## config.mk

```make
export PLATFORM = asap7
export DESIGN_NAME = ifetch_unit_flat
export DESIGN_NICKNAME = d
export VERILOG_FILES = /design/src/rtl/ifetch_unit_if.sv /design/src/rtl/ifetch_unit.sv /design/src/flat_wrapper.sv
export SDC_FILE = /design/constraint.sdc
export NUM_CORES = 1
export LEC_CHECK = 0
export BUFFER_PORTS_ARGS = -buffer_cell BUFx2_ASAP7_75t_R
export CAP_MARGIN = 20
export CORE_MARGIN = 2.5
export CORE_UTILIZATION = 50
export CORNER = BC
export CTS_CLUSTER_SIZE = 10
export DETAILED_ROUTE_END_ITERATION = 12
export MAX_ROUTING_LAYER = M5
export PLACE_DENSITY = 0.77
export SYNTH_ARGS = -nofsm -noshare
export SYNTH_HDL_FRONTEND = slang
export SYNTH_SLANG_ARGS = --single-unit
export TNS_END_PERCENT = 30
```

## constraint.sdc

```tcl
# times in ps, capacitances in fF
create_clock -name clk -period 660 [get_ports clk]
set_clock_uncertainty 10 [all_clocks]
set_input_delay 132 -clock clk [delete_from_list [all_inputs] [get_ports clk]]
set_output_delay 132 -clock clk [all_outputs]
set_load 0.5 [all_outputs]
```

## src/rtl/ifetch_unit_if.sv

```systemverilog
// Instruction-memory read bus between the fetch unit (master) and instruction memory (slave).
// Handshake: the master raises imem_req with imem_addr and holds both steady until an edge
// samples imem_ack=1. imem_rdata is valid only in that cycle, and ack outside a request is ignored.
interface ifetch_unit_if;
  logic        imem_req;
  logic [31:0] imem_addr;
  logic        imem_ack;
  logic [31:0] imem_rdata;

  modport master (
    output imem_req,
    output imem_addr,
    input  imem_ack,
    input  imem_rdata
  );

  modport slave (
    input  imem_req,
    input  imem_addr,
    output imem_ack,
    output imem_rdata
  );
endinterface

```

## src/rtl/ifetch_unit.sv

```systemverilog
// Instruction fetch unit: owns the PC and runs a req/ack read, then strobes IR_Write for one cycle.
// Define IFETCH_TIMEOUT_EN to abort a fetch after TIMEOUT_CYCLES WAIT cycles without ack.
module ifetch_unit #(
  parameter logic [31:0] RESET_PC       = 32'h0000_0000,
  parameter int          TIMEOUT_CYCLES = 16
) (
  input  logic               clk,
  input  logic               rst_n,
  input  logic               fetch_start,
  input  logic               pc_load,
  input  logic [31:0]        pc_in,
  ifetch_unit_if.master      imem,
  output logic [31:0]        ins,
  output logic               IR_Write,
  output logic [31:0]        pc_out,
  output logic               busy,
  output logic               fetch_err,
  output logic [1:0]         dbg_state
);

  typedef enum logic [1:0] {
    S_IDLE = 2'd0,
    S_WAIT = 2'd1,
    S_DONE = 2'd2
  } state_t;

  state_t      state;
  logic [31:0] eff_addr;

  if (TIMEOUT_CYCLES < 1 || TIMEOUT_CYCLES > 255) begin : g_bad_timeout
    $error("ifetch_unit: TIMEOUT_CYCLES must be in 1..255");
  end

  // A same-cycle pc_load redirects the fetch itself, not only the PC.
  assign eff_addr  = pc_load ? pc_in : pc_out;
  assign dbg_state = state;

`ifdef IFETCH_TIMEOUT_EN
  localparam logic [7:0] TO_LAST = 8'(TIMEOUT_CYCLES - 1);
  logic [7:0] wait_cnt;
`endif

  always_ff @(posedge clk or negedge rst_n) begin
    if (!rst_n) begin
      state          <= S_IDLE;
      pc_out         <= RESET_PC;
      ins            <= '0;
      imem.imem_addr <= '0;
      imem.imem_req  <= 1'b0;
      IR_Write       <= 1'b0;
      fetch_err      <= 1'b0;
      busy           <= 1'b0;
`ifdef IFETCH_TIMEOUT_EN
      wait_cnt       <= '0;
`endif
    end else begin
      fetch_err <= 1'b0;
      IR_Write  <= 1'b0;
      case (state)
        S_IDLE: begin
          if (fetch_start) begin
            if (eff_addr[1:0] == 2'b00) begin
              imem.imem_addr <= eff_addr;
              imem.imem_req  <= 1'b1;
              pc_out         <= eff_addr;
              busy           <= 1'b1;
              state          <= S_WAIT;
`ifdef IFETCH_TIMEOUT_EN
              wait_cnt       <= '0;
`endif
            end else begin
              fetch_err <= 1'b1;
              if (pc_load) pc_out <= pc_in;
            end
          end else if (pc_load) begin
            pc_out <= pc_in;
          end
        end

        S_WAIT: begin
          if (imem.imem_ack) begin
            ins           <= imem.imem_rdata;
            imem.imem_req <= 1'b0;
            IR_Write      <= 1'b1;
            pc_out        <= pc_out + 32'd4;
            state         <= S_DONE;
`ifdef IFETCH_TIMEOUT_EN
          end else if (wait_cnt == TO_LAST) begin
            // PC stays on the failed address so control can retry it.
            imem.imem_req <= 1'b0;
            fetch_err     <= 1'b1;
            busy          <= 1'b0;
            state         <= S_IDLE;
          end else begin
            wait_cnt <= wait_cnt + 8'd1;
`endif
          end
        end

        S_DONE: begin
          busy  <= 1'b0;
          state <= S_IDLE;
        end

        default: begin
          imem.imem_req <= 1'b0;
          busy          <= 1'b0;
          state         <= S_IDLE;
        end
      endcase
    end
  end

endmodule

```

## src/flat_wrapper.sv

```systemverilog
// flat-port wrapper written by rule: the top's interface ports become plain ports
module ifetch_unit_flat 
#(
  parameter logic [31:0] RESET_PC       = 32'h0000_0000,
  parameter int          TIMEOUT_CYCLES = 16
)
  (clk, rst_n, fetch_start, pc_load, pc_in, ins, IR_Write, pc_out, busy, fetch_err, dbg_state, imem_imem_req, imem_imem_addr, imem_imem_ack, imem_imem_rdata);
  ifetch_unit_if imem_i ();
  input  logic clk;
  input  logic rst_n;
  input  logic fetch_start;
  input  logic pc_load;
  input  logic [31:0] pc_in;
  output logic [31:0] ins;
  output logic IR_Write;
  output logic [31:0] pc_out;
  output logic busy;
  output logic fetch_err;
  output logic [1:0] dbg_state;
  output wire logic [$bits(imem_i.imem_req)-1:0] imem_imem_req;
  output wire logic [$bits(imem_i.imem_addr)-1:0] imem_imem_addr;
  input wire logic [$bits(imem_i.imem_ack)-1:0] imem_imem_ack;
  input wire logic [$bits(imem_i.imem_rdata)-1:0] imem_imem_rdata;
  assign imem_imem_req = imem_i.imem_req;
  assign imem_imem_addr = imem_i.imem_addr;
  assign imem_i.imem_ack = imem_imem_ack;
  assign imem_i.imem_rdata = imem_imem_rdata;
  ifetch_unit #(.RESET_PC(RESET_PC), .TIMEOUT_CYCLES(TIMEOUT_CYCLES)) u_core (.clk(clk), .rst_n(rst_n), .fetch_start(fetch_start), .pc_load(pc_load), .pc_in(pc_in), .imem(imem_i), .ins(ins), .IR_Write(IR_Write), .pc_out(pc_out), .busy(busy), .fetch_err(fetch_err), .dbg_state(dbg_state));
endmodule
```

# --- Word level (Yosys, flattened, before mapping) ---
# Index checks and enable logic that the tools add are counted.
totals:
  elab_cells: 42
  mem_bits_rw: 0
  latch_bits: 0
  reg_bits: 102
  memories: 0
  inputBits: 69
  mem_bits_ro: 0
  out_inout_bits: 102
op_classes:
  addsub: 1
  n_mux: 17
  reduce_logical: 9
  n_lt_le_gt_ge: 0
  mul: 0
  div_mod_pow: 0
  bitwise_logic: 2
  shift: 0
  eq_ne: 5
op_table:
  columns: ["op", "count"]
  rows:
  - ["two-way mux 32 bit", 2]
  - ["case mux 32 bit (2 select lines)", 1]
  - ["adder 32 x 3 -> 32 bit (second input constant)", 1]
  - ["AND reduction 3 bit", 3]
  - ["two-way mux 1 bit", 8]
  - ["two-way mux 2 bit", 3]
  - ["logical NOT 2 bit", 2]
  - ["inequality test 2 bit (second input constant)", 2]
  - ["case mux 2 bit (2 select lines)", 1]
  - ["AND reduction 2 bit", 2]
  - ["AND reduction 4 bit", 1]
  - ["case mux 1 bit (3 select lines)", 1]
  - ["equality test 2 x 1 -> 1 bit (second input constant)", 1]
  - ["equality test 2 bit (second input constant)", 1]
  - ["inequality test 2 x 1 -> 1 bit (second input constant)", 1]
  - ["inverter 1 bit", 2]
  - ["case mux 1 bit (2 select lines)", 1]
  - ["nonzero test 2 bit", 1]

# --- Depth between registers and ports, before layout ---
# Gate-level depths: netlist (run 1).
depth:
  ltp_word: 5
  mapped_depth: 9
  depth_no_buf: 6

# --- Worst setup path before layout (run 1) ---
# No wires, ideal clock.
synth_timing:
  path_kind: "input port to flip-flop"
  from: "in imem_imem_ack"
  to: "reg u_core.pc_out[28]"
  n_path_buf: 3
  arrival_ps: 275.0
  setup_ps: 14.7
  setup_slack_ps: 360.4
  cell_stages: 9
  required_time_ps: 635.3
  path_cell_list: "BUFx2 -> INVx1 -> OR3x1 -> BUFx2 -> INVx2 -> BUFx3 -> AO21x1 -> AO21x1 -> AO22x2"
synth_between:
  elab_chain_cells: 2
synth_rtl:
  columns: ["item", "line", "rtl"]
  rows:
  - ["start: declaration", "flat_wrapper.sv:22", "input wire logic [$bits(imem_i.imem_ack)-1:0] imem_imem_ack;"]
  - ["inequality test 2 bit (no source line)", null, null]
  - ["AND reduction 2 bit (no source line)", null, null]
  - ["end signal: assignment", "ifetch_unit.sv:65", "pc_out <= eff_addr;"]
  - ["end signal: assignment", "ifetch_unit.sv:73", "if (pc_load) pc_out <= pc_in;"]
  - ["end signal: assignment", "ifetch_unit.sv:76", "pc_out <= pc_in;"]
  - ["end: declaration", "ifetch_unit.sv:15", "output logic [31:0] pc_out,"]
# Every way passes these cells.
# A chain may end at the register's enable or synchronous reset.

# --- Worst setup path after layout (run 1) ---
layout_timing:
  from: "in pc_load"
  to: "reg u_core.imem.imem_addr[28] (netlist name)"
layout_between:
  elab_chain_cells: 3
layout_rtl:
  columns: ["item", "line", "rtl"]
  rows:
  - ["start: declaration", "flat_wrapper.sv:12", "input logic pc_load;"]
  - ["two-way mux 32 bit *", null, null]
  - ["logical NOT 2 bit", "ifetch_unit.sv:62", "if (eff_addr[1:0] == 2'b00) begin"]
  - ["AND reduction 3 bit (no source line)", null, null]
# Mark *: on every way between the ends. The rest lies on a longest branch, timed or not.

==> flow_metrics.tcl, run 1 <==
set metrics [dict create \
    reg2reg_depth 6 \
    powerDensity_nw_per_um2 11300 \
    antenna-diode-count 0 \
    cts.clk_slew.worst_paths_ps 24 \
    grt_max_degree 66 \
    grt_util_all_layers_pct 10.6 \
    netlist_instances 615 \
    start_util_pct 51.9 \
    avgSynthCellArea_um2 0.134 \
    cts_buffer_depth 2 \
    holdCritPathClass "register to register" \
    endpoint_kind "register" \
    maxCapViolCount 0 \
    fin_crit_sh_pct 65.4 \
    hold_buffers 0 \
    crit_path_max_fanout 65 \
    cpPeakStageDelay_ps 70 \
    rsz0062_at_grt "no" \
    viasPerCell 6.92 \
    die_area_um2 317 \
    cts.sinks 102 \
    num_vias 6632 \
    wl_m3_um 1040 \
    fin_cells 959 \
    grt_pass1_wl_um 3300 \
    p_leak_nw 46.8 \
    postCtsSetupBuffers 0 \
    dieWidth_um 17.8 \
    gp_congestion 0.630 \
    crit_slowest_cell "AO21x2" \
    cts_resized 0 \
    irDropWorstVdd_mv 2.55 \
    m2Wirelength_um 705 \
    detail-route-antenna-nets 0 \
    drive_gt1_share_pct 37.3 \
    grt_pass1_vias 6007 \
    post-route-util_pct 63.9 \
    final-setup-viol-count 0 \
    dr.pass1.iters 4 \
    final_common_cell "BUFx2" \
    fin_crit_ps 432 \
    drc_errors 0 \
    routed_wl_um 2190 \
    clock_latency_ps 52 \
    synth.yosys.seq_area_share_pct 47.1 \
    clockRootBuffer "BUFx4" \
    hold_ws_ps 29.1 \
    synth_ff_type "DFFASRHQNx1" \
    area_growth_pct 23.1 \
    path_cells "BUFx2, INVx2, OR3x1, AO21x2, NAND2x1, OA21x2" \
    maxSlewViolCount 0 \
    layout_common_cells "170 x BUFx2, 107 x INVx1, 102 x DFFASRHQNx1, 102 x TIEHIx1, 92 x AO21x1" \
    wl_m4_um 277 \
    synth.distinct_cells 33 \
    max_freq_mhz 2320 \
    crit_type "input pin to register" \
    dp_cells 943 \
    cp.required_ps 687 \
    die_h_um 17.8 \
    cts_inserted_buffers 9 \
    cp.arrival_ps 459 \
    final_hold_viol_count 0 \
    min_path_cells 1 \
    synthArstFlopShare_pct 100 \
    yosysWarnings 1 \
    yosys_register_bits 102 \
    worst_pin_slew_ps 264 \
    port_buffers 170 \
    nets 931 \
    fin_tns_setup_ps 0 \
    cts_tree "done" \
    post-dp-hpwl_um 1680 \
    slew_headroom_pct 17.6 \
    drt_iter0_drc 177 \
    std_cell_rows 46 \
    grt-ovfl-total 0 \
    synth_area_um2 82.1 \
    startpoint_type "input pin" \
    coreArea_um2 158 \
    io_pins 171 \
    h-tree-depth 3 \
    post_drt_wl_per_cell_um 2.28 \
    outcome "finished clean" \
]
==> cell families after synthesis <==
logic type      synth area share [%]
compound gates                  23.8
xor+xnor                       0.213
buf+inv                         9.32
flops                           47.1
other cells                   0.0533
simple gates                    19.6
==> routing by layer <==
metal | share of wire (%) | up-vias | GRT usage (%)
M7 | 0 | - | -
M1 | - | 2425 | -
M3 | 47 | 500 | 16.2
M4 | 13 | 148 | 3.20
M5 | 7.8 | 0 | 4.05
M2 | 32 | 3559 | 16.3
M6 | 0 | 0 | -
==> registers in the layout, indices dropped and copies added, names as in the netlist <==
name                   count
u_core.imem.imem_addr     32
u_core.ins                32
u_core.pc_out             32
u_core.dbg_state           2
u_core.IR_Write            1
u_core.busy                1
u_core.fetch_err           1
u_core.imem.imem_req       1
==> critical path: cells and delay by family <==
family / cells / cell delay, ps
AO/OA/AOI/OAI: 2 / 89
buffers and inverters: 2 / 104
AND/OR/NAND/NOR: 2 / 72
==> report_power, final <==
part           leakage (nW)  internal [mW]  switching (mW)
clock                  1.40         0.0508          0.0878
combinational          33.4          0.286           0.242
sequential             11.9          0.384          0.0900
total                  46.8          0.721           0.419
==> cell type report <==
cell class / count / area [um^2]
Tap cell: 92 / 2.68
Clock inverter: 6 / 1.04
Clock buffer: 10 / 1.15
Inverter: 110 / 4.87
Multi-Input combinational cell: 366 / 35.8
Sequential cell: 102 / 38.7
Tie cell: 102 / 4.46
Fill cell: 888 / 57.2
Timing Repair Buffer: 171 / 12.5
==> per-stage QoR <==
stage / area [um^2] / worst slack (ps) / power, mW
6_report: 101 / 228 / 1.14
4_1_cts: 101 / 255 / 1.15
3_5_place_dp: 98.9 / 202 / 1.01
3_3_place_gp: 98.9 / 207 / 1.00
5_1_grt: 101 / 221 / 1.19
2_1_floorplan: 86.5 / 360 / 0.825
==> worst paths after layout <==
check | from | endpoint | slack, ps
min in group asynchronous | rst_n | u_core.pc_out[1] | 87
setup / recovery | pc_load | u_core.imem.imem_addr[28] | 228
max in group asynchronous | rst_n | u_core.pc_out[18] | 417
hold reg to reg | u_core.busy | u_core.busy | 29
hold / removal | u_core.busy | u_core.busy | 29
setup reg to reg | u_core.dbg_state[1] | u_core.pc_out[27] | 266
==> synth_stat cells (8+ instances only) <==
master,number,share of area [%]
AO21x1,93,9.9
NAND2x1,33,3.5
DFFASRHQNx1,102,47
AO22x1,9,1.4
OR3x1,15,1.6
OAI21x1,15,2.1
OA21x2,42,5.2
AND2x2,70,7.5
OR2x2,8,0.85
AO32x1,9,1.3
INVx1,107,5.7
BUFx2,29,2.6
NOR2x1,13,1.4
OR4x1,22,2.7
No activity file was read; power rests on OpenSTA's default activity.
==> run 2: changes to the inputs <==
--- a/config.mk
+++ b/config.mk
@@ -8,12 +8,12 @@
 export BUFFER_PORTS_ARGS = -buffer_cell BUFx2_ASAP7_75t_R
 export CAP_MARGIN = 20
 export CORE_MARGIN = 2.5
-export CORE_UTILIZATION = 50
+export CORE_UTILIZATION = 49
 export CORNER = BC
 export CTS_CLUSTER_SIZE = 10
 export DETAILED_ROUTE_END_ITERATION = 12
 export MAX_ROUTING_LAYER = M5
-export PLACE_DENSITY = 0.77
+export PLACE_DENSITY = 0.79
 export SYNTH_ARGS = -nofsm -noshare
 export SYNTH_HDL_FRONTEND = slang
 export SYNTH_SLANG_ARGS = --single-unit
==> constraint.sdc (replaced) <==
# times in ps, capacitances in fF
create_clock -name clk -period 350 [get_ports clk]
set_clock_uncertainty 10 [all_clocks]
set_input_delay 70 -clock clk [delete_from_list [all_inputs] [get_ports clk]]
set_output_delay 70 -clock clk [all_outputs]
set_load 0.5 [all_outputs]
==> flow_metrics.tcl, run 2 (synthesis results as in run 1) <==
set metrics [dict create \
    post-dp-hpwl_um 1680 \
    detail-route-antenna-nets 0 \
    viasPerCell 6.79 \
    hold_buffers 0 \
    area_growth_pct 24.2 \
    critical_path.top_delay_family "buffers and inverters" \
    max_freq_mhz 3690 \
    dp_cells 955 \
    clock_latency_ps 52 \
    stdcell_area_um2 102 \
    rsz0062_at_grt "no" \
    final_hold_viol_count 0 \
    maxCapViolCount 0 \
    powerDensity_nw_per_um2 21100 \
    antenna-diode-count 0 \
    cts.clk_slew.worst_paths_ps 23 \
    std_cell_rows 47 \
    fin_crit_sh_pct 77.5 \
    cts.sinks 102 \
    dieWidth_um 17.9 \
    gp_congestion 0.636 \
    crit_type "register to output port" \
    cp.required_ps 270 \
    outcome "finished clean" \
    final_common_cell "BUFx2" \
    die_h_um 17.9 \
    drt_iter0_drc 163 \
    startpoint_type "register" \
    multi_input_comb_area_um2 35.8 \
    grt_util_all_layers_pct 10.3 \
    fillers 944 \
    drc_errors 0 \
    dr.pass1.iters 4 \
    m2Wirelength_um 715 \
    seq_area_um2 38.7 \
    crit_top_cell "BUFx3" \
    finalWorstSetupSlack_ps 78.9 \
    layout_common_cells "170 x BUFx2, 107 x INVx1, 102 x DFFASRHQNx1, 102 x TIEHIx1, 92 x AO21x1" \
    postCtsSetupBuffers 0 \
    port_buffers 170 \
    die_area_um2 322 \
    grt_max_degree 67 \
    worst_pin_slew_ps 149 \
    fin_tns_setup_ps 0 \
    h-tree-depth 3 \
    wl_m4_um 308 \
    fin_crit_ps 271 \
    post_drt_wl_per_cell_um 2.24 \
    slew_headroom_pct 53.4 \
    holdCritPathClass "input pin to async pin" \
    start_util_pct 50.1 \
    num_vias 6591 \
    routed_wl_um 2180 \
    clockRootBuffer "BUFx4" \
    cts_tree "done" \
    wl_m3_um 1000 \
    final-setup-viol-count 0 \
    cts_inserted_buffers 9 \
    placed_cell_area_um2 100 \
    grt_pass1_vias 5907 \
    cts_resized 0 \
    path_cells "BUFx3, INVx1, BUFx3, BUFx2" \
    crit_slowest_cell "DFFASRHQNx1" \
    io_pins 171 \
    endpoint_kind "output port" \
    cpPeakStageDelay_ps 58 \
    pre_cts_ws_ps 92.4 \
    maxSlewViolCount 0 \
    cts_buffer_depth 2 \
    irDropWorstVdd_mv 4.94 \
    fin_cells 971 \
    drive_gt1_share_pct 38.0 \
    reg.largest.list "u_core.imem.imem_addr: 32 flops, u_core.ins: 32 flops, u_core.pc_out: 32 flops" \
    crit_path_max_fanout 12 \
    p_leak_nw 48.0 \
    grt-ovfl-total 0 \
    grt_pass1_wl_um 3250 \
    crit_buf_inv 4 \
    cp.arrival_ps 191 \
    nets 941 \
    coreArea_um2 164 \
]
## run 2: cell types whose count changed in the layout (fill, tap and decap cells not counted), sizes merged
cell / delta
CKINVDC: -1
BUF: +11
## run 2: final cells by class
cell class	count	share of cell area, %
repair buffers	181	13.2
clock buffers	11	1.36
clock inverters	5	0.643
multi-input cells	366	35.1
tie cells	102	4.37
well taps	94	2.69
inverters	110	4.77
flip-flops and latches	102	37.9
## run 2: routing by layer
layer	share of wire [%]	up-vias	GRT usage [%]
M6	0	0	-
M3	46	502	15.4
M1	-	2444	-
M4	14	135	3.79
M7	0	-	-
M5	6.8	0	3.36
M2	33	3510	16.5
## run 2: power breakdown
part           switching [mW]  internal (mW)  total (mW)
clock                   0.160          0.110       0.270
combinational           0.460          0.539       0.999
sequential              0.163          0.724       0.887
## run 2: final timing paths
check	endpoint	slack (ps)	from	cells past startpoint
setup / recovery	dbg_state[0]	79	u_core.dbg_state[0]	4
hold / removal	u_core.imem.imem_addr[3]	16	rst_n	2
setup reg to reg	u_core.imem.imem_addr[22]	87	u_core.dbg_state[1]	6
hold reg to reg	u_core.busy	30	u_core.busy	1
max in group asynchronous	u_core.ins[5]	260	rst_n	2
min in group clk	u_core.fetch_err	17	fetch_start	2
## run 2: through the flow
step	util, %	power [mW]	hold slack, ps
after CTS	62.3	2.17	16.2
after global placement	61.1	1.90	28.5
after floorplan	-	1.56	27.1
after global routing	62.3	2.24	14.8
final	62.3	2.16	15.9
after detailed placement	61.1	1.91	29.4
